Note: the PDK is modified. The flow below ran on ASAP7 with modified .lib files, in which the cells' delays, pin capacitances and power were randomly rescaled. The results are therefore not those of the original ASAP7. The other PDK files (.lef, .gds, wire RC) are unchanged.

File: config.mk
export PLATFORM = asap7
export DESIGN_NAME = id_ex_pipe_stage
export DESIGN_NICKNAME = d
export VERILOG_FILES = /design/src/rtl/pipe_pkg.sv /design/src/rtl/pipe_slot.sv /design/src/rtl/id_ex_pipe_stage.sv
export SDC_FILE = /design/constraint.sdc
export NUM_CORES = 1
export LEC_CHECK = 0
export BUFFER_PORTS_ARGS = -buffer_cell BUFx2_ASAP7_75t_R
export CAP_MARGIN = 25
export CORE_MARGIN = 0.75
export CORE_UTILIZATION = 57
export CORNER = TC
export CTS_CLUSTER_DIAMETER = 8
export CTS_CLUSTER_SIZE = 25
export DETAILED_ROUTE_END_ITERATION = 7
export GPL_TIMING_DRIVEN = 1
export PLACE_DENSITY = 0.79
export SYNTH_ARGS = -nofsm -noshare
export SYNTH_HDL_FRONTEND = slang
export SYNTH_SLANG_ARGS = --single-unit
export TC_NLDM_LIB_FILES = /design/modified/asap7sc7p5t_AO_RVT_TT_nldm_211120.lib /design/modified/asap7sc7p5t_INVBUF_RVT_TT_nldm_220122.lib /design/modified/asap7sc7p5t_OA_RVT_TT_nldm_211120.lib /design/modified/asap7sc7p5t_SIMPLE_RVT_TT_nldm_211120.lib /design/modified/asap7sc7p5t_SEQ_RVT_TT_nldm_220123.lib
File: constraint.sdc
# times in ps, capacitances in fF
create_clock -name clk_i -period 355 [get_ports clk_i]
set_input_delay 0 -clock clk_i [delete_from_list [all_inputs] [get_ports clk_i]]
set_output_delay 0 -clock clk_i [all_outputs]
set_load 2 [all_outputs]
File: src/rtl/pipe_pkg.sv
// Shared widths and payload layout for the ID/EX pipeline stage.
package pipe_pkg;

  localparam int unsigned DEF_WB_W   = 2;
  localparam int unsigned DEF_MEM_W  = 3;
  localparam int unsigned DEF_EX_W   = 4;
  localparam int unsigned DEF_DATA_W = 32;
  localparam int unsigned DEF_R_W    = 5;

  localparam int unsigned DEF_CTRL_W = DEF_WB_W + DEF_MEM_W + DEF_EX_W;
  localparam int unsigned DEF_BODY_W = 3 * DEF_DATA_W + 3 * DEF_R_W;

  // Field order matches the ctrl/body packing used by id_ex_pipe_stage.
  typedef struct packed {
    logic [DEF_WB_W-1:0]   wb_ctrl;
    logic [DEF_MEM_W-1:0]  mem_ctrl;
    logic [DEF_EX_W-1:0]   ex_ctrl;
    logic [DEF_DATA_W-1:0] data1;
    logic [DEF_DATA_W-1:0] data2;
    logic [DEF_DATA_W-1:0] extended;
    logic [DEF_R_W-1:0]    rs;
    logic [DEF_R_W-1:0]    rt;
    logic [DEF_R_W-1:0]    rd;
  } id_ex_payload_t;

endpackage

File: src/rtl/pipe_slot.sv
// One valid + payload register; clearing drops valid and zeroes the control
// field while the data body keeps its last value.
module pipe_slot
  import pipe_pkg::*;
#(
  parameter int unsigned CTRL_W = DEF_CTRL_W,
  parameter int unsigned BODY_W = DEF_BODY_W
) (
  input  logic              clk_i,
  input  logic              rst_n_i,
  input  logic              load,
  input  logic              clr,
  input  logic [CTRL_W-1:0] d_ctrl,
  input  logic [BODY_W-1:0] d_body,
  output logic              valid,
  output logic [CTRL_W-1:0] ctrl,
  output logic [BODY_W-1:0] body
);

  // Falling-edge capture; clear wins over load.
  always_ff @(negedge clk_i or negedge rst_n_i) begin
    if (!rst_n_i) begin
      valid <= 1'b0;
      ctrl  <= '0;
      body  <= '0;
    end else if (clr) begin
      valid <= 1'b0;
      ctrl  <= '0;
    end else if (load) begin
      valid <= 1'b1;
      ctrl  <= d_ctrl;
      body  <= d_body;
    end
  end

endmodule

File: src/rtl/id_ex_pipe_stage.sv
// ID/EX pipeline register with valid/ready flow control, flush and an
// optional skid entry so ready_d can come straight from a flop.
module id_ex_pipe_stage
  import pipe_pkg::*;
#(
  parameter int unsigned WB_W    = DEF_WB_W,
  parameter int unsigned MEM_W   = DEF_MEM_W,
  parameter int unsigned EX_W    = DEF_EX_W,
  parameter int unsigned DATA_W  = DEF_DATA_W,
  parameter int unsigned R_W     = DEF_R_W,
  parameter bit          SKID_EN = 1'b1,
  parameter int unsigned CNT_W   = 16
) (
  input  logic              clk_i,
  input  logic              rst_n_i,
  input  logic              valid_d,
  output logic              ready_d,
  input  logic              flush_i,
  input  logic [WB_W-1:0]   wb_ctrl_d,
  input  logic [MEM_W-1:0]  mem_ctrl_d,
  input  logic [EX_W-1:0]   ex_ctrl_d,
  input  logic [DATA_W-1:0] data1_d,
  input  logic [DATA_W-1:0] data2_d,
  input  logic [DATA_W-1:0] extended_d,
  input  logic [R_W-1:0]    rs_d,
  input  logic [R_W-1:0]    rt_d,
  input  logic [R_W-1:0]    rd_d,
  output logic              valid_q,
  input  logic              ready_q,
  output logic [WB_W-1:0]   wb_ctrl_q,
  output logic [MEM_W-1:0]  mem_ctrl_q,
  output logic [EX_W-1:0]   ex_ctrl_q,
  output logic [DATA_W-1:0] data1_q,
  output logic [DATA_W-1:0] data2_q,
  output logic [DATA_W-1:0] extended_q,
  output logic [R_W-1:0]    rs_q,
  output logic [R_W-1:0]    rt_q,
  output logic [R_W-1:0]    rd_q,
  output logic [1:0]        occ_q,
  output logic [CNT_W-1:0]  bubble_cnt_q
);

  localparam int unsigned CW = WB_W + MEM_W + EX_W;
  localparam int unsigned BW = 3 * DATA_W + 3 * R_W;

  logic [CW-1:0] in_ctrl, main_d_ctrl, main_ctrl, skid_ctrl;
  logic [BW-1:0] in_body, main_d_body, main_body, skid_body;
  logic          skid_valid;
  logic          acc, main_free;
  logic          main_load, main_clr, main_from_skid, skid_load, skid_clr;
  logic          nxt_main_v, nxt_skid_v;

  assign in_ctrl = {wb_ctrl_d, mem_ctrl_d, ex_ctrl_d};
  assign in_body = {data1_d, data2_d, extended_d, rs_d, rt_d, rd_d};

  assign {wb_ctrl_q, mem_ctrl_q, ex_ctrl_q} = main_ctrl;
  assign {data1_q, data2_q, extended_q, rs_q, rt_q, rd_q} = main_body;

  assign acc       = valid_d & ready_d;
  assign main_free = ~valid_q | ready_q;

  // Slot steering: flush first, then refill main (skid before new input),
  // otherwise park the new input in the skid.
  always_comb begin
    main_load      = 1'b0;
    main_clr       = 1'b0;
    main_from_skid = 1'b0;
    skid_load      = 1'b0;
    skid_clr       = 1'b0;
    if (flush_i) begin
      main_clr = 1'b1;
      skid_clr = 1'b1;
    end else if (main_free) begin
      if (skid_valid) begin
        main_load      = 1'b1;
        main_from_skid = 1'b1;
        if (acc) skid_load = 1'b1;
        else     skid_clr  = 1'b1;
      end else if (acc) begin
        main_load = 1'b1;
      end else begin
        main_clr = 1'b1;
      end
    end else if (acc) begin
      skid_load = 1'b1;
    end
  end

  assign main_d_ctrl = main_from_skid ? skid_ctrl : in_ctrl;
  assign main_d_body = main_from_skid ? skid_body : in_body;

  pipe_slot #(.CTRL_W(CW), .BODY_W(BW)) u_main (
    .clk_i   (clk_i),
    .rst_n_i (rst_n_i),
    .load    (main_load),
    .clr     (main_clr),
    .d_ctrl  (main_d_ctrl),
    .d_body  (main_d_body),
    .valid   (valid_q),
    .ctrl    (main_ctrl),
    .body    (main_body)
  );

  // Skid entry and ready source depend on the build flavour.
  if (SKID_EN) begin : g_skid
    pipe_slot #(.CTRL_W(CW), .BODY_W(BW)) u_skid (
      .clk_i   (clk_i),
      .rst_n_i (rst_n_i),
      .load    (skid_load),
      .clr     (skid_clr),
      .d_ctrl  (in_ctrl),
      .d_body  (in_body),
      .valid   (skid_valid),
      .ctrl    (skid_ctrl),
      .body    (skid_body)
    );
    assign ready_d = ~skid_valid;
  end else begin : g_noskid
    assign skid_valid = 1'b0;
    assign skid_ctrl  = '0;
    assign skid_body  = '0;
    assign ready_d    = ~valid_q | ready_q;
  end

  assign nxt_main_v = main_clr ? 1'b0 : (main_load ? 1'b1 : valid_q);
  assign nxt_skid_v = skid_clr ? 1'b0 : (skid_load ? 1'b1 : skid_valid);

  // Occupancy tracks the valids on the same edge.
  always_ff @(negedge clk_i or negedge rst_n_i) begin
    if (!rst_n_i) occ_q <= 2'd0;
    else          occ_q <= 2'({1'b0, nxt_main_v}) + 2'({1'b0, nxt_skid_v});
  end

  // Saturating count of cycles where downstream was ready but got nothing.
  always_ff @(negedge clk_i or negedge rst_n_i) begin
    if (!rst_n_i)
      bubble_cnt_q <= '0;
    else if (!valid_q && ready_q && !(&bubble_cnt_q))
      bubble_cnt_q <= bubble_cnt_q + CNT_W'(1);
  end

endmodule

File: asap7_excerpts/config.mk
# Some lines of asap7/config.mk
# The design's config.mk overrides what is set with ?=.
export DONT_USE_CELLS          = *x1p*_ASAP7* *xp*_ASAP7*
export DONT_USE_CELLS          += SDF* ICG*
export MIN_ROUTING_LAYER       ?= M2
export MIN_CLK_ROUTING_LAYER   ?= M4
export MAX_ROUTING_LAYER       ?= M7
File: asap7_excerpts/tech.lef
# Some lines of asap7/lef/asap7_tech_1x_201209.lef
LAYER M1
  TYPE ROUTING ;
  DIRECTION VERTICAL ;
  PITCH 0.036 ;
  WIDTH 0.018 ;
END M1
LAYER M2
  TYPE ROUTING ;
  DIRECTION HORIZONTAL ;
  WIDTH 0.018 ;
  PITCH 0.045 0.036 ;
END M2
LAYER M3
  TYPE ROUTING ;
  DIRECTION VERTICAL ;
  PITCH 0.036 ;
  WIDTH 0.018 ;
END M3
LAYER M4
  TYPE ROUTING ;
  DIRECTION HORIZONTAL ;
  PITCH 0.048 ;
  WIDTH 0.024 ;
END M4
LAYER M5
  TYPE ROUTING ;
  DIRECTION VERTICAL ;
  PITCH 0.048 ;
  WIDTH 0.024 ;
END M5
LAYER M6
  TYPE ROUTING ;
  DIRECTION HORIZONTAL ;
  PITCH 0.064 ;
  WIDTH 0.032 ;
END M6
LAYER M7
  TYPE ROUTING ;
  DIRECTION VERTICAL ;
  PITCH 0.064 ;
  WIDTH 0.032 ;
  TYPE ROUTING ;
  DIRECTION VERTICAL ;
END M7
# Some lines of asap7/lef/asap7sc7p5t_28_R_1x_220121a.lef
SITE asap7sc7p5t
  CLASS CORE ;
  SIZE 0.054 BY 0.270 ;
END asap7sc7p5t
File: asap7_excerpts/setRC.tcl
# Some lines of asap7/setRC.tcl
# Resistance in kohm and capacitance in fF, per um of wire. Final timing uses extracted values instead.
set_layer_rc -layer M2 -resistance 4.62311E-02 -capacitance 1.84542E-01
set_layer_rc -layer M3 -resistance 3.63251E-02 -capacitance 1.53955E-01
set_layer_rc -layer M4 -resistance 2.03083E-02 -capacitance 1.89434E-01
set_layer_rc -layer M5 -resistance 1.93005E-02 -capacitance 1.71593E-01
set_layer_rc -layer M6 -resistance 1.18619E-02 -capacitance 1.76146E-01
set_layer_rc -layer M7 -resistance 1.25311E-02 -capacitance 1.47030E-01
set_wire_rc -signal -resistance 3.23151E-02 -capacitance 1.73323E-01
set_wire_rc -clock -resistance 5.13971E-02 -capacitance 1.44549E-01
File: asap7_excerpts/modified/cells.lib
/* modified .lib (not the original values) */
/* Excerpt of the modified library that the flow read. Cells: for some kinds of gate, the type with
   the most total area after synthesis of run 1. The tables are samples, cut to their first index
   points. All files have the units and conditions of the first. Everything else is left out. */
/* /design/modified/asap7sc7p5t_AO_RVT_TT_nldm_211120.lib (modified) */
library (asap7sc7p5t_AO_RVT_TT_nldm_211120) {
  delay_model : table_lookup;
  capacitive_load_unit (1,ff);
  leakage_power_unit : "1pW";
  time_unit : "1ps";
  voltage_unit : "1V";
  input_threshold_pct_fall : 50;
  input_threshold_pct_rise : 50;
  nom_voltage : 0.7;
  output_threshold_pct_fall : 50;
  output_threshold_pct_rise : 50;
  slew_lower_threshold_pct_fall : 10;
  slew_lower_threshold_pct_rise : 10;
  slew_upper_threshold_pct_fall : 90;
  slew_upper_threshold_pct_rise : 90;
  lu_table_template (delay_template_7x7_x1) {
    variable_1 : input_net_transition;
    variable_2 : total_output_net_capacitance;
  }
  power_lut_template (power_template_7x7_x1) {
    variable_1 : input_transition_time;
    variable_2 : total_output_net_capacitance;
  }
  cell (AOI211x1_ASAP7_75t_R) {
    area : 0.17496;
    leakage_power () {
      value : 44.0358;
    }
    pin (Y) {
      direction : output;
      function : "(!A1 * !B * !C) + (!A2 * !B * !C)";
      timing () {
        related_pin : "A1";
        timing_sense : negative_unate;
        timing_type : combinational;
        cell_rise (delay_template_7x7_x1) {
          index_1 ("5, 10, 20");
          index_2 ("0.72, 1.44");
          values ( \
            "11.8237, 15.5584", \
            "12.9834, 16.7282", \
            "14.9123, 18.7025" \
          );
        }
      }
      internal_power () {
        related_pin : "C";
        when : "(!A1 * !A2 * !B)";
        rise_power (power_template_7x7_x1) {
          index_1 ("5, 10, 20");
          index_2 ("0.72, 1.44");
          values ( \
            "0.259975, 0.263387", \
            "0.253616, 0.256909", \
            "0.248354, 0.251905" \
          );
        }
      }
    }
    pin (A1) {
      direction : input;
      capacitance : 0.788498;
      rise_capacitance : 0.780827;
      fall_capacitance : 0.788498;
    }
    pin (A2) {
      direction : input;
      capacitance : 0.868856;
      rise_capacitance : 0.853703;
      fall_capacitance : 0.868856;
    }
    pin (B) {
      direction : input;
      capacitance : 0.845445;
      rise_capacitance : 0.832284;
      fall_capacitance : 0.845445;
    }
    pin (C) {
      direction : input;
      capacitance : 0.925622;
      rise_capacitance : 0.925622;
      fall_capacitance : 0.92497;
    }
  }
}
/* /design/modified/asap7sc7p5t_INVBUF_RVT_TT_nldm_220122.lib (modified) */
library (asap7sc7p5t_INVBUF_RVT_TT_nldm_211120) {
  lu_table_template (delay_template_7x7_x1) {
    variable_1 : input_net_transition;
    variable_2 : total_output_net_capacitance;
  }
  cell (BUFx12f_ASAP7_75t_R) {
    area : 0.26244;
    leakage_power () {
      value : 753.061;
    }
    pin (Y) {
      direction : output;
      function : "A";
      timing () {
        related_pin : "A";
        timing_sense : positive_unate;
        timing_type : combinational;
        cell_rise (delay_template_7x7_x1) {
          index_1 ("5, 10");
          index_2 ("5.76, 11.52, 23.04");
          values ( \
            "23.6905, 27.7293, 34.7442", \
            "26.4592, 30.4933, 37.5157" \
          );
        }
      }
    }
    pin (A) {
      direction : input;
      capacitance : 2.06173;
      rise_capacitance : 2.06173;
      fall_capacitance : 2.06044;
    }
  }
  cell (INVx1_ASAP7_75t_R) {
    area : 0.04374;
    leakage_power () {
      value : 28.6489;
    }
    pin (Y) {
      direction : output;
      function : "!A";
      timing () {
        related_pin : "A";
        timing_sense : negative_unate;
        timing_type : combinational;
        cell_rise (delay_template_7x7_x1) {
          index_1 ("5, 10");
          index_2 ("0.72, 1.44");
          values ( \
            "10.3607, 14.7619", \
            "13.049, 17.4239" \
          );
        }
      }
    }
    pin (A) {
      direction : input;
      capacitance : 0.626127;
      rise_capacitance : 0.626127;
      fall_capacitance : 0.625843;
    }
  }
}
/* /design/modified/asap7sc7p5t_OA_RVT_TT_nldm_211120.lib (modified) */
library (asap7sc7p5t_OA_RVT_TT_nldm_211120) {
  lu_table_template (delay_template_7x7_x1) {
    variable_1 : input_net_transition;
    variable_2 : total_output_net_capacitance;
  }
  power_lut_template (power_template_7x7_x1) {
    variable_1 : input_transition_time;
    variable_2 : total_output_net_capacitance;
  }
  cell (OA21x2_ASAP7_75t_R) {
    area : 0.10206;
    leakage_power () {
      value : 78.2417;
    }
    pin (Y) {
      direction : output;
      function : "(A1 * B) + (A2 * B)";
      timing () {
        related_pin : "A1";
        timing_sense : positive_unate;
        timing_type : combinational;
        cell_rise (delay_template_7x7_x1) {
          index_1 ("5, 10");
          index_2 ("1.44, 2.88, 5.76");
          values ( \
            "18.7211, 21.9943, 27.6755", \
            "20.0709, 23.3419, 29.0161" \
          );
        }
      }
      internal_power () {
        related_pin : "B";
        when : "(!A1 * A2)";
        rise_power (power_template_7x7_x1) {
          index_1 ("5, 10");
          index_2 ("1.44, 2.88");
          values ( \
            "0.161334, 0.16913", \
            "0.157895, 0.165456" \
          );
        }
      }
    }
    pin (A1) {
      direction : input;
      capacitance : 0.593512;
      rise_capacitance : 0.585445;
      fall_capacitance : 0.593512;
    }
    pin (A2) {
      direction : input;
      capacitance : 0.625833;
      rise_capacitance : 0.624799;
      fall_capacitance : 0.625833;
    }
    pin (B) {
      direction : input;
      capacitance : 0.61274;
      rise_capacitance : 0.61274;
      fall_capacitance : 0.604669;
    }
  }
}
/* /design/modified/asap7sc7p5t_SIMPLE_RVT_TT_nldm_211120.lib (modified) */
library (asap7sc7p5t_SIMPLE_RVT_TT_nldm_211120) {
  lu_table_template (delay_template_7x7_x1) {
    variable_1 : input_net_transition;
    variable_2 : total_output_net_capacitance;
  }
  cell (AND3x1_ASAP7_75t_R) {
    area : 0.08748;
    leakage_power () {
      value : 75.57;
    }
    pin (Y) {
      direction : output;
      function : "(A * B * C)";
      timing () {
        related_pin : "A";
        timing_sense : positive_unate;
        timing_type : combinational;
        cell_rise (delay_template_7x7_x1) {
          index_1 ("5, 10, 20");
          index_2 ("0.72, 1.44");
          values ( \
            "26.7219, 31.3364", \
            "28.3028, 32.975", \
            "31.7994, 36.3373" \
          );
        }
      }
    }
    pin (A) {
      direction : input;
      capacitance : 0.631038;
      rise_capacitance : 0.630339;
      fall_capacitance : 0.631038;
    }
    pin (B) {
      direction : input;
      capacitance : 0.591726;
      rise_capacitance : 0.591726;
      fall_capacitance : 0.578978;
    }
    pin (C) {
      direction : input;
      capacitance : 0.59095;
      rise_capacitance : 0.59095;
      fall_capacitance : 0.577026;
    }
  }
  cell (NAND2x1_ASAP7_75t_R) {
    area : 0.08748;
    leakage_power () {
      value : 67.5143;
    }
    pin (Y) {
      direction : output;
      function : "(!A) + (!B)";
      timing () {
        related_pin : "A";
        timing_sense : negative_unate;
        timing_type : combinational;
        cell_rise (delay_template_7x7_x1) {
          index_1 ("5, 10");
          index_2 ("0.72, 1.44, 2.88");
          values ( \
            "8.40545, 10.8065, 15.4895", \
            "9.79493, 12.2747, 16.9421" \
          );
        }
      }
    }
    pin (A) {
      direction : input;
      capacitance : 0.881263;
      rise_capacitance : 0.881263;
      fall_capacitance : 0.849034;
    }
    pin (B) {
      direction : input;
      capacitance : 0.881395;
      rise_capacitance : 0.88007;
      fall_capacitance : 0.881395;
    }
  }
  cell (NOR2x1_ASAP7_75t_R) {
    area : 0.08748;
    leakage_power () {
      value : 39.3901;
    }
    pin (Y) {
      direction : output;
      function : "(!A * !B)";
      timing () {
        related_pin : "A";
        timing_sense : negative_unate;
        timing_type : combinational;
        cell_rise (delay_template_7x7_x1) {
          index_1 ("5, 10");
          index_2 ("0.72, 1.44");
          values ( \
            "10.2557, 13.356", \
            "11.9173, 15.042" \
          );
        }
      }
    }
    pin (A) {
      direction : input;
      capacitance : 0.981333;
      rise_capacitance : 0.944468;
      fall_capacitance : 0.981333;
    }
    pin (B) {
      direction : input;
      capacitance : 0.996836;
      rise_capacitance : 0.996836;
      fall_capacitance : 0.994416;
    }
  }
  cell (OR4x1_ASAP7_75t_R) {
    area : 0.10206;
    leakage_power () {
      value : 61.2906;
    }
    pin (Y) {
      direction : output;
      function : "(A) + (B) + (C) + (D)";
      timing () {
        related_pin : "A";
        timing_sense : positive_unate;
        timing_type : combinational;
        cell_rise (delay_template_7x7_x1) {
          index_1 ("5, 10, 20");
          index_2 ("0.72, 1.44");
          values ( \
            "12.8217, 15.7341", \
            "14.4318, 17.3305", \
            "17.201, 20.1013" \
          );
        }
      }
    }
    pin (A) {
      direction : input;
      capacitance : 0.590213;
      rise_capacitance : 0.590213;
      fall_capacitance : 0.586573;
    }
    pin (B) {
      direction : input;
      capacitance : 0.546336;
      rise_capacitance : 0.535663;
      fall_capacitance : 0.546336;
    }
    pin (C) {
      direction : input;
      capacitance : 0.542299;
      rise_capacitance : 0.531659;
      fall_capacitance : 0.542299;
    }
    pin (D) {
      direction : input;
      capacitance : 0.56156;
      rise_capacitance : 0.549244;
      fall_capacitance : 0.56156;
    }
  }
  cell (TIEHIx1_ASAP7_75t_R) {
    area : 0.04374;
    leakage_power () {
      value : 0.42088;
    }
    pin (H) {
      direction : output;
      function : "1";
    }
  }
  cell (XNOR2x2_ASAP7_75t_R) {
    area : 0.16038;
    leakage_power () {
      value : 111.172;
    }
    pin (Y) {
      direction : output;
      function : "(A * B) + (!A * !B)";
      timing () {
        related_pin : "A";
        timing_sense : positive_unate;
        timing_type : combinational;
        when : "B";
        cell_rise (delay_template_7x7_x1) {
          index_1 ("5, 10");
          index_2 ("1.44, 2.88");
          values ( \
            "29.0473, 33.9495", \
            "30.5789, 35.4804" \
          );
        }
      }
    }
    pin (A) {
      direction : input;
      capacitance : 0.953202;
      rise_capacitance : 0.949025;
      fall_capacitance : 0.953202;
    }
    pin (B) {
      direction : input;
      capacitance : 0.921541;
      rise_capacitance : 0.921541;
      fall_capacitance : 0.819055;
    }
  }
}
/* /design/modified/asap7sc7p5t_SEQ_RVT_TT_nldm_220123.lib (modified) */
library (asap7sc7p5t_SEQ_RVT_TT_nldm_220123) {
  lu_table_template (delay_template_7x7) {
    variable_1 : input_net_transition;
    variable_2 : total_output_net_capacitance;
  }
  power_lut_template (passive_power_template_7x1) {
    variable_1 : input_transition_time;
  }
  cell (DFFASRHQNx1_ASAP7_75t_R) {
    area : 0.37908;
    leakage_power () {
      value : 213.531;
    }
    pin (QN) {
      direction : output;
      function : "IQN";
      timing () {
        related_pin : "CLK";
        timing_sense : non_unate;
        timing_type : rising_edge;
        cell_rise (delay_template_7x7) {
          index_1 ("5, 10");
          index_2 ("0.72, 1.44");
          values ( \
            "71.8004, 79.0616", \
            "74.215, 81.4738" \
          );
        }
      }
    }
    pin (CLK) {
      direction : input;
      capacitance : 0.453641;
      rise_capacitance : 0.453641;
      fall_capacitance : 0.451874;
      internal_power () {
        when : "(!D * !RESETN * !SETN * !QN)";
        rise_power (passive_power_template_7x1) {
          index_1 ("5, 10, 20");
          values ( \
            "0.256333, 0.253544, 0.248859" \
          );
        }
      }
    }
    pin (D) {
      direction : input;
      capacitance : 0.550445;
      rise_capacitance : 0.550445;
      fall_capacitance : 0.54758;
    }
    pin (RESETN) {
      direction : input;
      capacitance : 0.724994;
      rise_capacitance : 0.724994;
      fall_capacitance : 0.722578;
    }
    pin (SETN) {
      direction : input;
      capacitance : 1.05786;
      rise_capacitance : 1.0557;
      fall_capacitance : 1.05786;
    }
    ff (IQN,IQNN) {
      clear : "!SETN";
      clocked_on : "CLK";
      next_state : "!D";
      preset : "!RESETN";
    }
  }
}
(results with the modified .lib)
# Yosys cells after proc, flatten, opt, wreduce, memory -nomap -nowiden
# Index checks and enable logic that the tools add are counted.
# totals
reg_bits,260
word_cells,52
# classes
n_addsub,2
mux,27
n_bitwise,6
reduce_logical,9
# op_table
cell,count
$mux 111,1
$mux 9,5
$mux 1,21
$add 16x1->16 const B,1
$reduce_and 16->1,1
$not 1->1,4
$reduce_and 2->1,2
$reduce_bool 2->1,2
$add 1x1->2,1
$logic_and 1x1->1,2
$logic_not 1->1,2
$and 1x1->1,1
$or 1x1->1,1

# Depth between registers and ports, before layout
# Gate-level depths: netlist of run 1.
# depth
ltp_word,9
ltp_mapped,7

# Modules after synthesis
# A second synthesis of run 1 with hierarchy kept.
# unflattened
cells_unflattened,1420
area_unflattened_um2,196.757
# modules_own_cells
mod,instances,cells_each,area_per_inst_um2,seq_area_each_um2
pipe_slot,2,527,79.140,45.869
id_ex_pipe_stage,1,366,38.477,6.823

# The excerpt's cells in the synthesized netlist of run 1
# synth_cells_by_type
lib_cell,count,total_area_um2
DFFASRHQNx1,259,98.182
AOI211x1,111,19.421
OA21x2,114,11.635
INVx1,262,11.460
AND3x1,120,10.498
NAND2x1,117,10.235
BUFx12f,11,2.887
OR4x1,14,1.429
XNOR2x2,7,1.123
NOR2x1,5,0.437
TIEHIx1,1,0.044
types not in the excerpt (19),255,24.349
all cells,1276,191.698

(results with the modified .lib)
==> parameters.txt, run 1 <==
Parameter                              Value

Status
  Status    finished, violations left
  Violations in the final reports    setup timing

Place
  Routability congestion estimate    slightly below 0.6
  Placed cell area    225 um2
  HPWL after DPL    2.80 mm
  Placed cell count    1912
  Port-buffer cells    264
  Dpl ws    -84.3 ps

Setup path
  Maximum fanout encountered on the critical timing path    2
  Crit-path leading delay family    flip-flops
  Series of cell instances along the critical path    INVx1 -> BUFx3
  Critical Path Start    u_main.ctrl[6]
  Maximum single-stage delay on the critical path    97 ps
  Arrival time worst endpoint    534 ps
  Required time of the worst setup path    355 ps
  Cell with the largest stage delay on the worst path    DFFASRHQNx1_ASAP7_75t_R
  Endpoint type of the worst setup path    primary output
  CP startpoint kind    flip-flop
  CP Class    reg -> out
  Reg-to-reg slack, setup    -71 ps
  Critical register-to-register path startpoint    occ_q[1]
  Buffering stage count on the worst path with inverters included    2

Synthesis
  Primary FF master, synth    DFFASRHQNx1_ASAP7_75t_R
  Area share of the largest cell type after synthesis    0.512
  Share of flip-flops with an asynchronous set or reset    1.00
  Number of standard cells after synthesis    1276
  Flip-flop and latch count after synthesis    259
  Seq/Total Area, Yosys    0.512
  Post-synthesis cell type with the largest combined area    DFFASRHQNx1_ASAP7_75t_R
  Syn Area/Cell    0.150 um2
  Most instantiated library cell after synthesis    INVx1_ASAP7_75t_R
  Area contributors post-synth    DFFASRHQNx1_ASAP7_75t_R 51%, AOI211x1_ASAP7_75t_R 10%, OA21x2_ASAP7_75t_R 6.1%, INVx1_ASAP7_75t_R 6.0%, AND3x1_ASAP7_75t_R 5.5%
  Total of warnings raised by yosys    1
  Most common library cells after synthesis    262 x INVx1_ASAP7_75t_R, 259 x DFFASRHQNx1_ASAP7_75t_R, 120 x AND3x1_ASAP7_75t_R
  Netlist area before placement    192 um2
  Library cells used by synthesis    30

Clock tree
  TritonCTS buffer count    16
  TritonCTS clock tree    built
  CTS max path bufs    3
  Clock slew at reported path FFs    32 ps
  Clock root cell    BUFx4_ASAP7_75t_R
  Worst-skew pair later-pin latency    193 ps
  Number of levels in the clock H-tree    1
  Num Clock Sinks    about 260

Layout
  Filler cell count in the final layout    1004
  Combined area of the multi-input logic cells    74.5 um2
  Non-filler cells in the finished layout    ~2.5k
  Synthesis-to-layout area growth    52.7%
  Area occupied by registers    98.2 um2
  Design area    293 um2
  Ant diodes    0
  Share of layout cells above drive strength 1    0.389
  Net count reported at finish    roughly 2.5k

Pwr
  Comb power frac    0.317
  Sequential share of power    0.362
  Internal power    1740 uW
  Sw power    1110 uW
  Power per cell area    ~9800 nW/um2
  Worst VDD drop    about 4.4 mV
  Fraction of power spent switching nets    0.389
  Static Leak    0.212 uW
  Final total power    2860 uW
  Part of the power in the clock network    0.321

Run
  Max Cap Viol    0

Timing
  Fin. max-slew vios    0
  Setup skew after layout    19.8 ps
  Worst Hold Margin    0.802 ps
  Final hold violation count    0
  Unrepaired setup endpoints after global routing    true
  Transition at the pin with the smallest max-transition slack    93.8 ps
  Worst path setup slack after routing    -179 ps
  Slew HR    0.707
  Finish-stage setup viols    roughly 390

Route
  Routed length on M2    between 1.5 and 2 mm
  Wire length per cell after detailed routing    2.53 um
  Routed M3 length    3.23 mm
  Count of vias placed by the detailed router    18.1k
  First-pass detailed-route iteration total    4
  Detailed router's first-iteration violation count    303
  Via density    just over 7
  Post-route antenna net violation count    0
  Final WL    ~6.3 mm
  M4 wire length    1.11 mm
  Remaining routing DRC violations    0

Floorplanning
  Floorplan die area    394 um2
  IO Pins    approximately 270
  Die Span X    19.8 um
  Core Box Area    roughly 330 um2
  Row Count    67
  Die H    19.8 um
  Initial Utilization    0.579

Global route
  Largest net degree at the start of global routing    35
  Residual overflow from global routing    0
  Via count of the first global-routing pass    15.8k
  Aggregate global-route resource usage    0.153
  Global-route wire length before repair    7.78 mm

Min path
  Worst min-delay path class    in -> reg
  Start point of the worst min-delay path    rs_d[0]
[metrics by stage]
step | TNS (ps) | util
floorplan | -7365 | -
global placement | -17951 | 0.678
detailed placement | -18536 | 0.678
CTS | -25933 | 0.814
global route | -34407 | 0.884
finish | -31243 | 0.884
[path summary, 6_finish.rpt]
check | endpoint | cells past startpoint
worst max-delay path | mem_ctrl_q[2] | 2
worst min-delay path | g_skid.u_skid.body[10] | 2
worst max register to register | u_main.body[103] | 9
worst min register to register | g_skid.u_skid.body[1] | 2
max in group asynchronous | g_skid.u_skid.body[99] | 3
min in group asynchronous | bubble_cnt_q[7] | 2
[final cells by class]
cell class                 count  share of cell area
clock buffer                  17             0.00941
multi-input combinational    667               0.254
tie                          259              0.0387
clock inverter               269              0.0462
sequential                   259               0.335
timing repair buffer         627               0.259
tap                          134              0.0133
inverter                     262              0.0438
[state kept, by name, indices dropped and copies added, names as in the netlist]
register            cells
g_skid.u_skid.ctrl      9
bubble_cnt_q           16
u_main.ctrl             9
g_skid.u_skid.body    111
occ_q                   2
u_main.valid            1
u_main.body           111
[power groups by stage]
stage	Combinational (uW)	Sequential, uW	Clock (uW)
2_1_floorplan	448	1020	163
3_3_place_gp	609	1030	163
3_5_place_dp	618	1030	163
4_1_cts	785	1020	868
5_1_grt	935	1040	977
6_report	907	1030	916
[cell families after synthesis]
logic type / after synthesis / share of synthesized area
other: 1 / 0.000228
xor gates and xnor gates: 7 / 0.00586
and+or+nand+nor: 276 / 0.128
buffers and inverters: 360 / 0.116
AOI/OAI and AO/OA: 373 / 0.237
DFF: 259 / 0.512
[metal layers]
metal | vias up | global-route usage | share of wire
M5 | 0 | 0.0480 | 0.052
M2 | 9334 | 0.332 | 0.26
M6 | 0 | 0 | 0
M7 | - | 0 | 0
M1 | 6040 | - | -
M4 | 441 | 0.0620 | 0.17
M3 | 2302 | 0.315 | 0.51
[timing repair]
action                                 4_1_cts  5_1_grt
gates resized for setup                    403      227
pin swaps                                   11       24
hold buffers                                 1       28
gates cloned                                41       42
setup endpoints to repair                  214      375
setup buffers                              120       78
endpoints found under the hold margin       22       28
[layout by cell type (no fill, tap or decap), types with 7 or more instances in the layout]
master / Yosys / layout
XNOR2x2_ASAP7_75t_R: 7 / 7
BUFx8_ASAP7_75t_R: 0 / 15
INVx2_ASAP7_75t_R: 0 / 87
BUFx3_ASAP7_75t_R: 33 / 263
NAND2x1_ASAP7_75t_R: 117 / 99
BUFx2_ASAP7_75t_R: 35 / 153
AOI21x1_ASAP7_75t_R: 12 / 12
AO21x1_ASAP7_75t_R: 111 / 111
TIEHIx1_ASAP7_75t_R: 1 / 259
DFFASRHQNx1_ASAP7_75t_R: 259 / 259
OAI22x1_ASAP7_75t_R: 9 / 9
AOI211x1_ASAP7_75t_R: 111 / 111
BUFx6f_ASAP7_75t_R: 9 / 107
OA21x2_ASAP7_75t_R: 114 / 114
NAND2x2_ASAP7_75t_R: 1 / 20
INVx1_ASAP7_75t_R: 262 / 434
OR2x6_ASAP7_75t_R: 0 / 8
OR4x1_ASAP7_75t_R: 14 / 12
AND3x1_ASAP7_75t_R: 120 / 120
BUFx12f_ASAP7_75t_R: 11 / 95
No activity file was read; power rests on OpenSTA's default activity.
==> run 2: changes to the inputs <==
--- a/config.mk
+++ b/config.mk
@@ -7,7 +7,7 @@
 export LEC_CHECK = 0
 export BUFFER_PORTS_ARGS = -buffer_cell BUFx2_ASAP7_75t_R
 export CAP_MARGIN = 25
-export CORE_MARGIN = 0.75
+export CORE_MARGIN = 1.2
 export CORE_UTILIZATION = 57
 export CORNER = TC
 export CTS_CLUSTER_DIAMETER = 8
==> constraint.sdc (replaced) <==
# times in ps, capacitances in fF
create_clock -name clk_i -period 355 [get_ports clk_i]
set_input_delay 0 -clock clk_i [delete_from_list [all_inputs] [get_ports clk_i]]
set_output_delay 0 -clock clk_i [all_outputs]
set_load 10 [all_outputs]
(results with the modified .lib)
==> run 2 against run 1 <==
Against the previous run:
- the flow still finishes with violations (setup timing)
- critical path depth is the same
- worst hold slack better by 0.50 ps
- combinational power rose by 38%
- clock skew fell by 3.8 ps
- sequential cell count did not move
- first-iteration DRC count rose by 19%
- register-to-register slack improved by 8 ps
- total power is 13% higher
- final area is 0.90% higher
- largest cell class unchanged
==> parameters.txt, run 2 (synthesis gave the netlist of run 1 again) <==
Parameter                              Value

Floorplanning
  Die H    20.7 um (+4.5%)
  Floorplan die area    430 um2 (+9.3%)
  Initial Utilization    0.581 (+0.00171)
  Core Box Area    330 um2 (-0.30%)
  Row Count    67 (unchanged)
  Die Span X    20.7 um (+4.5%)
  IO Pins    265 (unchanged)

Layout
  Net count reported at finish    2458 (-0.73%)
  Share of layout cells above drive strength 1    0.439 (+0.0506)
  Ant diodes    0 (unchanged)
  Most common cell after layout, fill and taps aside    INVx1_ASAP7_75t_R
  Largest registers    g_skid.u_skid.body (111), u_main.body (111), bubble_cnt_q (16)
  Non-filler cells in the finished layout    2477 (-0.68%)
  Design area    295 um2 (+0.90%)
  Commonest cells after routing, fill and taps aside    392 x INVx1_ASAP7_75t_R, 259 x DFFASRHQNx1_ASAP7_75t_R, 259 x TIEHIx1_ASAP7_75t_R, 194 x BUFx3_ASAP7_75t_R, 189 x BUFx6f_ASAP7_75t_R
  Synthesis-to-layout area growth    54.1%

Pwr
  Comb power frac    0.387 (+0.070)
  Part of the power in the clock network    0.282 (-0.039)
  Static Leak    0.209 uW (-1.8%)
  Power per cell area    10900 nW/um2 (+12%)
  Sequential share of power    0.331 (-0.031)
  Sw power    1400 uW (+26%)
  Final total power    3220 uW (+13%)
  Internal power    1810 uW (+4.0%)
  Worst VDD drop    4.23 mV (-3.0%)
  Fraction of power spent switching nets    0.436 (+0.0468)

Route
  Remaining routing DRC violations    0 (unchanged)
  Final WL    6.25 mm (-1.2%)
  Wire length per cell after detailed routing    2.52 um (-0.49%)
  Via density    7.13 (-1.9%)
  Count of vias placed by the detailed router    17.7k (-2.5%)
  Post-route antenna net violation count    0 (unchanged)
  First-pass detailed-route iteration total    4 (unchanged)
  Detailed router's first-iteration violation count    362 (+19%)

Min path
  Depth of the worst hold-timing path    2 (unchanged)
  Worst min-delay path class    in -> reg

Timing
  Worst path setup slack after routing    -191 ps (-11.4 ps)
  Fin. max-slew vios    0 (unchanged)
  Setup skew after layout    16.0 ps (-3.84 ps)
  Transition at the pin with the smallest max-transition slack    123 ps (+29.4 ps)
  Finish-stage setup viols    387 (+0.52%)
  Slew HR    0.615 (-0.0920)
  Final hold violation count    0 (unchanged)
  Unrepaired setup endpoints after global routing    true
  Worst Hold Margin    1.31 ps (+0.505 ps)

Global route
  Via count of the first global-routing pass    15.8k (+0.20%)
  Residual overflow from global routing    0 (unchanged)
  Aggregate global-route resource usage    0.139 (-0.0147)
  Global-route wire length before repair    7.90 mm (+1.5%)
  Largest net degree at the start of global routing    38 (+8.6%)

Clock tree
  TritonCTS clock tree    built
  Worst-skew pair later-pin latency    193 ps (about the same)
  Number of levels in the clock H-tree    1 (unchanged)
  Num Clock Sinks    259 (unchanged)
  Clock root cell    BUFx4_ASAP7_75t_R
  CTS max path bufs    3 (unchanged)
  Clock slew at reported path FFs    37 ps (+5 ps)
  TritonCTS buffer count    16 (unchanged)

Place
  Routability congestion estimate    0.571 (-1.3%)
  HPWL after DPL    3.09 mm (+11%)
  Port-buffer cells    264 (unchanged)
  Placed cell count    1964 (+2.7%)
  Dpl ws    -82.7 ps (+1.63 ps)
  Placed cell area    235 um2 (+4.6%)

Setup path
  Maximum fanout encountered on the critical timing path    2 (unchanged)
  Required time of the worst setup path    355 ps (about the same)
  Number of cell instances on the worst register-to-register path    7 (-2)
  Endpoint type of the worst setup path    primary output
  Arrival time worst endpoint    546 ps (+11 ps)
  CP startpoint kind    flip-flop
  CP Class    reg -> out

Status
  Status    finished, violations left
  Violations in the final reports    setup timing

Run
  Max Cap Viol    0 (unchanged)
run 2: stage by stage:
| step | utilization | setup TNS [ps] |
|---|---|---|
| 3_5_place_dp | 0.711 | -18296 |
| 5_1_grt | 0.895 | -38144 |
| 4_1_cts | 0.831 | -26762 |
| 6_report | 0.895 | -34281 |
| 2_1_floorplan | - | -11923 |
| 3_3_place_gp | 0.711 | -17396 |
run 2: path summary, 6_finish.rpt:
| kind | start | endpoint | slack (ps) |
|---|---|---|---|
| hold / removal | data2_d[22] | g_skid.u_skid.body[69] | 1 |
| min in group asynchronous | rst_n_i | u_main.body[103] | 14 |
| hold reg to reg | g_skid.u_skid.body[44] | g_skid.u_skid.body[44] | 87 |
| max in group asynchronous | rst_n_i | bubble_cnt_q[13] | 199 |
| setup reg to reg | occ_q[1] | u_main.body[80] | -64 |
| setup / recovery | u_main.body[52] | data2_q[5] | -191 |
run 2: repair_timing:
item,4_1_cts,5_1_grt
gates cloned,7,27
resized for setup,593,162
hold buffers,1,29
endpoints found under the hold margin,10,30
pin swaps,7,13
endpoints found under the setup margin,383,390
setup buffers,77,91
run 2: layer usage:
layer	track usage	wire length, um	vias to the layer above
M7	0	0	-
M6	0	0	0
M3	0.292	3300	2028
M1	-	-	5994
M2	0.283	1640	9273
M5	0.0548	330	4
M4	0.0520	978	358
run 2: cell type report:
cell class,instances,area [um2]
Sequential cell,259,98.2
Multi-Input combinational cell,658,78.3
Timing Repair Buffer,618,74.6
Fill cell,889,34.8
Inverter,262,13.4
Clock inverter,270,13.0
Tie cell,259,11.3
Tap cell,134,3.91
Clock buffer,17,2.76
run 2: critical path: stages, from the launching register on:
cell and delay [ps]:
DFFASRHQNx1_ASAP7_75t_R 101, INVx2_ASAP7_75t_R 26, BUFx6f_ASAP7_75t_R 43
run 2: power by group through the flow:
stage	clock, uW	sequential (uW)	combinational (uW)
after floorplan	163	1050	717
after global placement	163	1050	919
after detailed placement	163	1050	928
after CTS	851	1050	1130
after global routing	964	1070	1280
final	908	1060	1250
==> run 3: changes to the inputs <==
--- a/config.mk
+++ b/config.mk
@@ -17,5 +17,7 @@
 export PLACE_DENSITY = 0.79
 export SYNTH_ARGS = -nofsm -noshare
 export SYNTH_HDL_FRONTEND = slang
+export SYNTH_HIERARCHICAL = 1
+export SYNTH_MINIMUM_KEEP_SIZE = 0
 export SYNTH_SLANG_ARGS = --single-unit
 export TC_NLDM_LIB_FILES = /design/modified/asap7sc7p5t_AO_RVT_TT_nldm_211120.lib /design/modified/asap7sc7p5t_INVBUF_RVT_TT_nldm_220122.lib /design/modified/asap7sc7p5t_OA_RVT_TT_nldm_211120.lib /design/modified/asap7sc7p5t_SIMPLE_RVT_TT_nldm_211120.lib /design/modified/asap7sc7p5t_SEQ_RVT_TT_nldm_220123.lib
(results with the modified .lib)
==> run 3 against run 2 <==
Against the previous run:
- the run still ends with setup timing unresolved
- largest cell class unchanged
- first-iteration DRC count increased by 18%
- critical endpoint is now data2_q[14]
- sequential cell count grew 1
- core utilization fell by 4.6 points
- sequential share of layout area is 0.90 points higher
- critical path depth unchanged
- clock power is 4.6% lower
==> parameters.txt, run 3 <==
Parameter                              Value

Status
  Status    finished, violations left
  Violations in the final reports    setup timing

Synthesis
  Post-synthesis cell type with the largest combined area    DFFASRHQNx1_ASAP7_75t_R
  Simple logic cell fraction of the synthesized area    0.180 (+0.0520)
  Xor and xnor area share after synthesis    0.0113 (+0.00548)
  Flip-flop and latch count after synthesis    260 (+0.39%)
  Adder and majority gate portion of the synthesized area    0 (unchanged)
  Area share of the largest cell type after synthesis    0.501 (-0.0112)
  Share of flip-flops with an asynchronous set or reset    1.00 (unchanged)
  Combinational family with the most area after synthesis    compound AO/OA/AOI/OAI gates
  Seq/Total Area, Yosys    0.501 (-0.0112)
  Primary FF master, synth    DFFASRHQNx1_ASAP7_75t_R
  Netlist area before placement    197 um2 (+2.6%)
  Most common library cells after synthesis    267 x INVx1_ASAP7_75t_R, 260 x DFFASRHQNx1_ASAP7_75t_R, 229 x OR3x1_ASAP7_75t_R
  Number of standard cells after synthesis    1420 (+11%)
  Most instantiated library cell after synthesis    INVx1_ASAP7_75t_R
  Syn Area/Cell    0.139 um2 (-7.8%)
  Library cells used by synthesis    29 (-3.3%)
  Synthesized-area fraction occupied by ao, oa, aoi and oai cells    0.183 (-0.0543)
  Total of warnings raised by yosys    34 (+33)
  Area contributors post-synth    DFFASRHQNx1_ASAP7_75t_R 50%, OA21x2_ASAP7_75t_R 12%, OR3x1_ASAP7_75t_R 10%, INVx1_ASAP7_75t_R 5.9%, AND2x2_ASAP7_75t_R 5.4%

Floorplanning
  Die H    21.0 um (+1.2%)
  Initial Utilization    0.579 (-0.00200)
  Die Span X    21.0 um (+1.2%)
  IO Pins    265 (unchanged)
  Row Count    68 (+1.5%)
  Floorplan die area    440 um2 (+2.3%)
  Core Box Area    340 um2 (+3.0%)

Route
  First-pass detailed-route iteration total    4 (unchanged)
  Count of vias placed by the detailed router    18.3k (+3.6%)
  Post-route antenna net violation count    0 (unchanged)
  Via density    7.04 (-1.2%)
  Final WL    6.08 mm (-2.7%)
  Remaining routing DRC violations    0 (unchanged)
  Wire length per cell after detailed routing    2.34 um (-7.2%)
  Detailed router's first-iteration violation count    428 (+18%)

Clock tree
  TritonCTS clock tree    built
  Clock root cell    BUFx4_ASAP7_75t_R
  TritonCTS buffer count    16 (unchanged)
  Num Clock Sinks    260 (+0.39%)
  CTS max path bufs    3 (unchanged)
  Clock slew at reported path FFs    36 ps (about the same)
  Number of levels in the clock H-tree    1 (unchanged)
  Worst-skew pair later-pin latency    196 ps (+3 ps)

Layout
  Most common cell after layout, fill and taps aside    INVx1_ASAP7_75t_R
  Core utilization of the finished layout    0.849 (-0.0456)
  Combined area of the multi-input logic cells    75.9 um2 (-3.0%)
  Largest registers    g_skid.u_skid/body (111), u_main/body (111), bubble_cnt_q (16)
  Filler cell count in the final layout    1197 (+35%)
  Share of layout cells above drive strength 1    0.469 (+0.0300)
  Area occupied by registers    98.6 um2 (+0.39%)
  Net count reported at finish    2577 (+4.8%)
  Design area    289 um2 (-2.3%)
  Commonest cells after routing, fill and taps aside    390 x INVx1_ASAP7_75t_R, 260 x DFFASRHQNx1_ASAP7_75t_R, 260 x TIEHIx1_ASAP7_75t_R, 233 x BUFx3_ASAP7_75t_R, 228 x OR3x1_ASAP7_75t_R
  Synthesis-to-layout area growth    46.8%
  Ant diodes    0 (unchanged)

Place
  Routability congestion estimate    0.576 (+0.86%)
  HPWL after DPL    3.31 mm (+7.1%)
  Dpl ws    -117 ps (-34.3 ps)
  Placed cell area    237 um2 (+0.81%)
  Port-buffer cells    264 (unchanged)

Pwr
  Worst VDD drop    3.87 mV (-8.4%)
  Power per cell area    11600 nW/um2 (+6.5%)
  Internal power    1880 uW (+3.5%)
  Static Leak    0.200 uW (-4.1%)
  Fraction of power spent switching nets    0.440 (+0.00353)
  Sw power    1470 uW (+5.0%)
  Comb power frac    0.443 (+0.056)
  Sequential share of power    0.299 (-0.032)
  Part of the power in the clock network    0.258 (-0.024)

Setup path
  Number of cell instances on the worst register-to-register path    8 (+1)
  Arrival time worst endpoint    552 ps (+6 ps)
  CP startpoint kind    flip-flop
  Endpoint type of the worst setup path    primary output
  Maximum fanout encountered on the critical timing path    2 (unchanged)
  Reg-to-reg slack, setup    -55 ps (+9 ps)
  Critical register-to-register path startpoint    g_skid.u_skid/valid
  CP Class    reg -> out
  Critical Path Start    u_main/body[61]
  Required time of the worst setup path    355 ps (about the same)

Timing
  Slew HR    0.576 (-0.0394)
  Worst Hold Margin    15.9 ps (+14.6 ps)
  Worst path setup slack after routing    -197 ps (-6.44 ps)
  Final hold violation count    0 (unchanged)
  Fin. max-slew vios    0 (unchanged)
  Setup skew after layout    23.3 ps (+7.27 ps)
  Finish-stage setup viols    385 (-0.52%)
  Transition at the pin with the smallest max-transition slack    136 ps (+12.6 ps)
  Unrepaired setup endpoints after global routing    true

Global route
  Largest net degree at the start of global routing    51 (+34%)
  Busiest layer in global routing    M3
  M2 usage in global routing    0.301 (+0.0181)
  Via count of the first global-routing pass    16.7k (+5.4%)
  M3 Use GR    0.310 (+0.0172)
  GR Util M4    0.0540 (+0.00200)
  Residual overflow from global routing    0 (unchanged)
  Aggregate global-route resource usage    0.146 (+0.00695)
  Global-route wire length before repair    8.30 mm (+5.2%)

Min path
  Start point of the worst min-delay path    mem_ctrl_d[1]
  Depth of the worst hold-timing path    2 (unchanged)
  Worst min-delay path class    in -> reg

Run
  Max Cap Viol    0 (unchanged)
run 3: cell types whose count changed after synthesis, sizes merged, moves of 9 or more:
cell	delta
OA211	+18
AOI211	-111
AOI21	-10
OAI22	-9
OA21	+110
NAND2	-99
INV	+9
AND3	-116
OR3	+224
BUF	+10
AND2	+118
AO22	-9
AO21	+10
run 3: critical path, cell delays in order (launching register included):
cell,delay [ps]
DFFASRHQNx1_ASAP7_75t_R,102
INVx2_ASAP7_75t_R,26
BUFx6f_ASAP7_75t_R,43
run 3: worst paths after layout:
check                                          to
hold reg to reg            g_skid.u_skid/body[29]
min in group asynchronous         u_main/body[60]
hold / removal              g_skid.u_skid/ctrl[5]
max in group asynchronous   g_skid.u_skid/body[0]
setup / recovery                      data2_q[14]
setup reg to reg                  u_main/body[67]
run 3: kinds of logic (layout without fill, tap and decap cells):
group / after synthesis / in the layout
flops: 260 / 260
buf+inv: 379 / 1161
simple gates: 398 / 399
other cells: 3 / 260
xor+xnor: 13 / 13
compound gates: 367 / 369
run 3: metrics by stage:
| stage | power (uW) | cells | TNS (ps) |
|---|---|---|---|
| 6_report | 3350 | 2598 | -32894 |
| 3_5_place_dp | 2250 | 2107 | -27537 |
| 5_1_grt | 3450 | 2598 | -36535 |
| 3_3_place_gp | 2240 | 2107 | -26845 |
| 2_1_floorplan | 1980 | 1677 | -10997 |
| 4_1_cts | 3210 | 2517 | -30304 |
run 3: routing by layer:
| layer | up-vias | wire, um |
|---|---|---|
| M1 | 6336 | - |
| M2 | 9552 | 1650 |
| M4 | 324 | 988 |
| M3 | 2080 | 3140 |
| M5 | 0 | 297 |
| M6 | 0 | 0 |
| M7 | - | 0 |
run 3: cell type report:
| type | count | area share |
|---|---|---|
| Tap cell | 136 | 0.0137 |
| Inverter | 269 | 0.0498 |
| Timing Repair Buffer | 604 | 0.240 |
| Clock buffer | 17 | 0.00954 |
| Tie cell | 260 | 0.0394 |
| Multi-Input combinational cell | 781 | 0.263 |
| Sequential cell | 260 | 0.341 |
| Clock inverter | 271 | 0.0436 |
run 3: power by group through the flow:
| stage | clock, uW | combinational (uW) | sequential, uW |
|---|---|---|---|
| 2_1_floorplan | 165 | 827 | 991 |
| 4_1_cts | 823 | 1390 | 993 |
| 5_1_grt | 923 | 1520 | 1010 |
| 3_5_place_dp | 165 | 1090 | 992 |
| 3_3_place_gp | 165 | 1080 | 989 |
| 6_report | 866 | 1480 | 1000 |
run 3: what timing repair did:
action                                  in CTS  in global routing
pin swaps                                    4                  5
hold buffers                                 1                  0
resized for setup                          599                 61
setup buffers                              110                 72
endpoints found under the setup margin     315                398
cloned                                      15                 15
endpoints found under the hold margin        3                  0
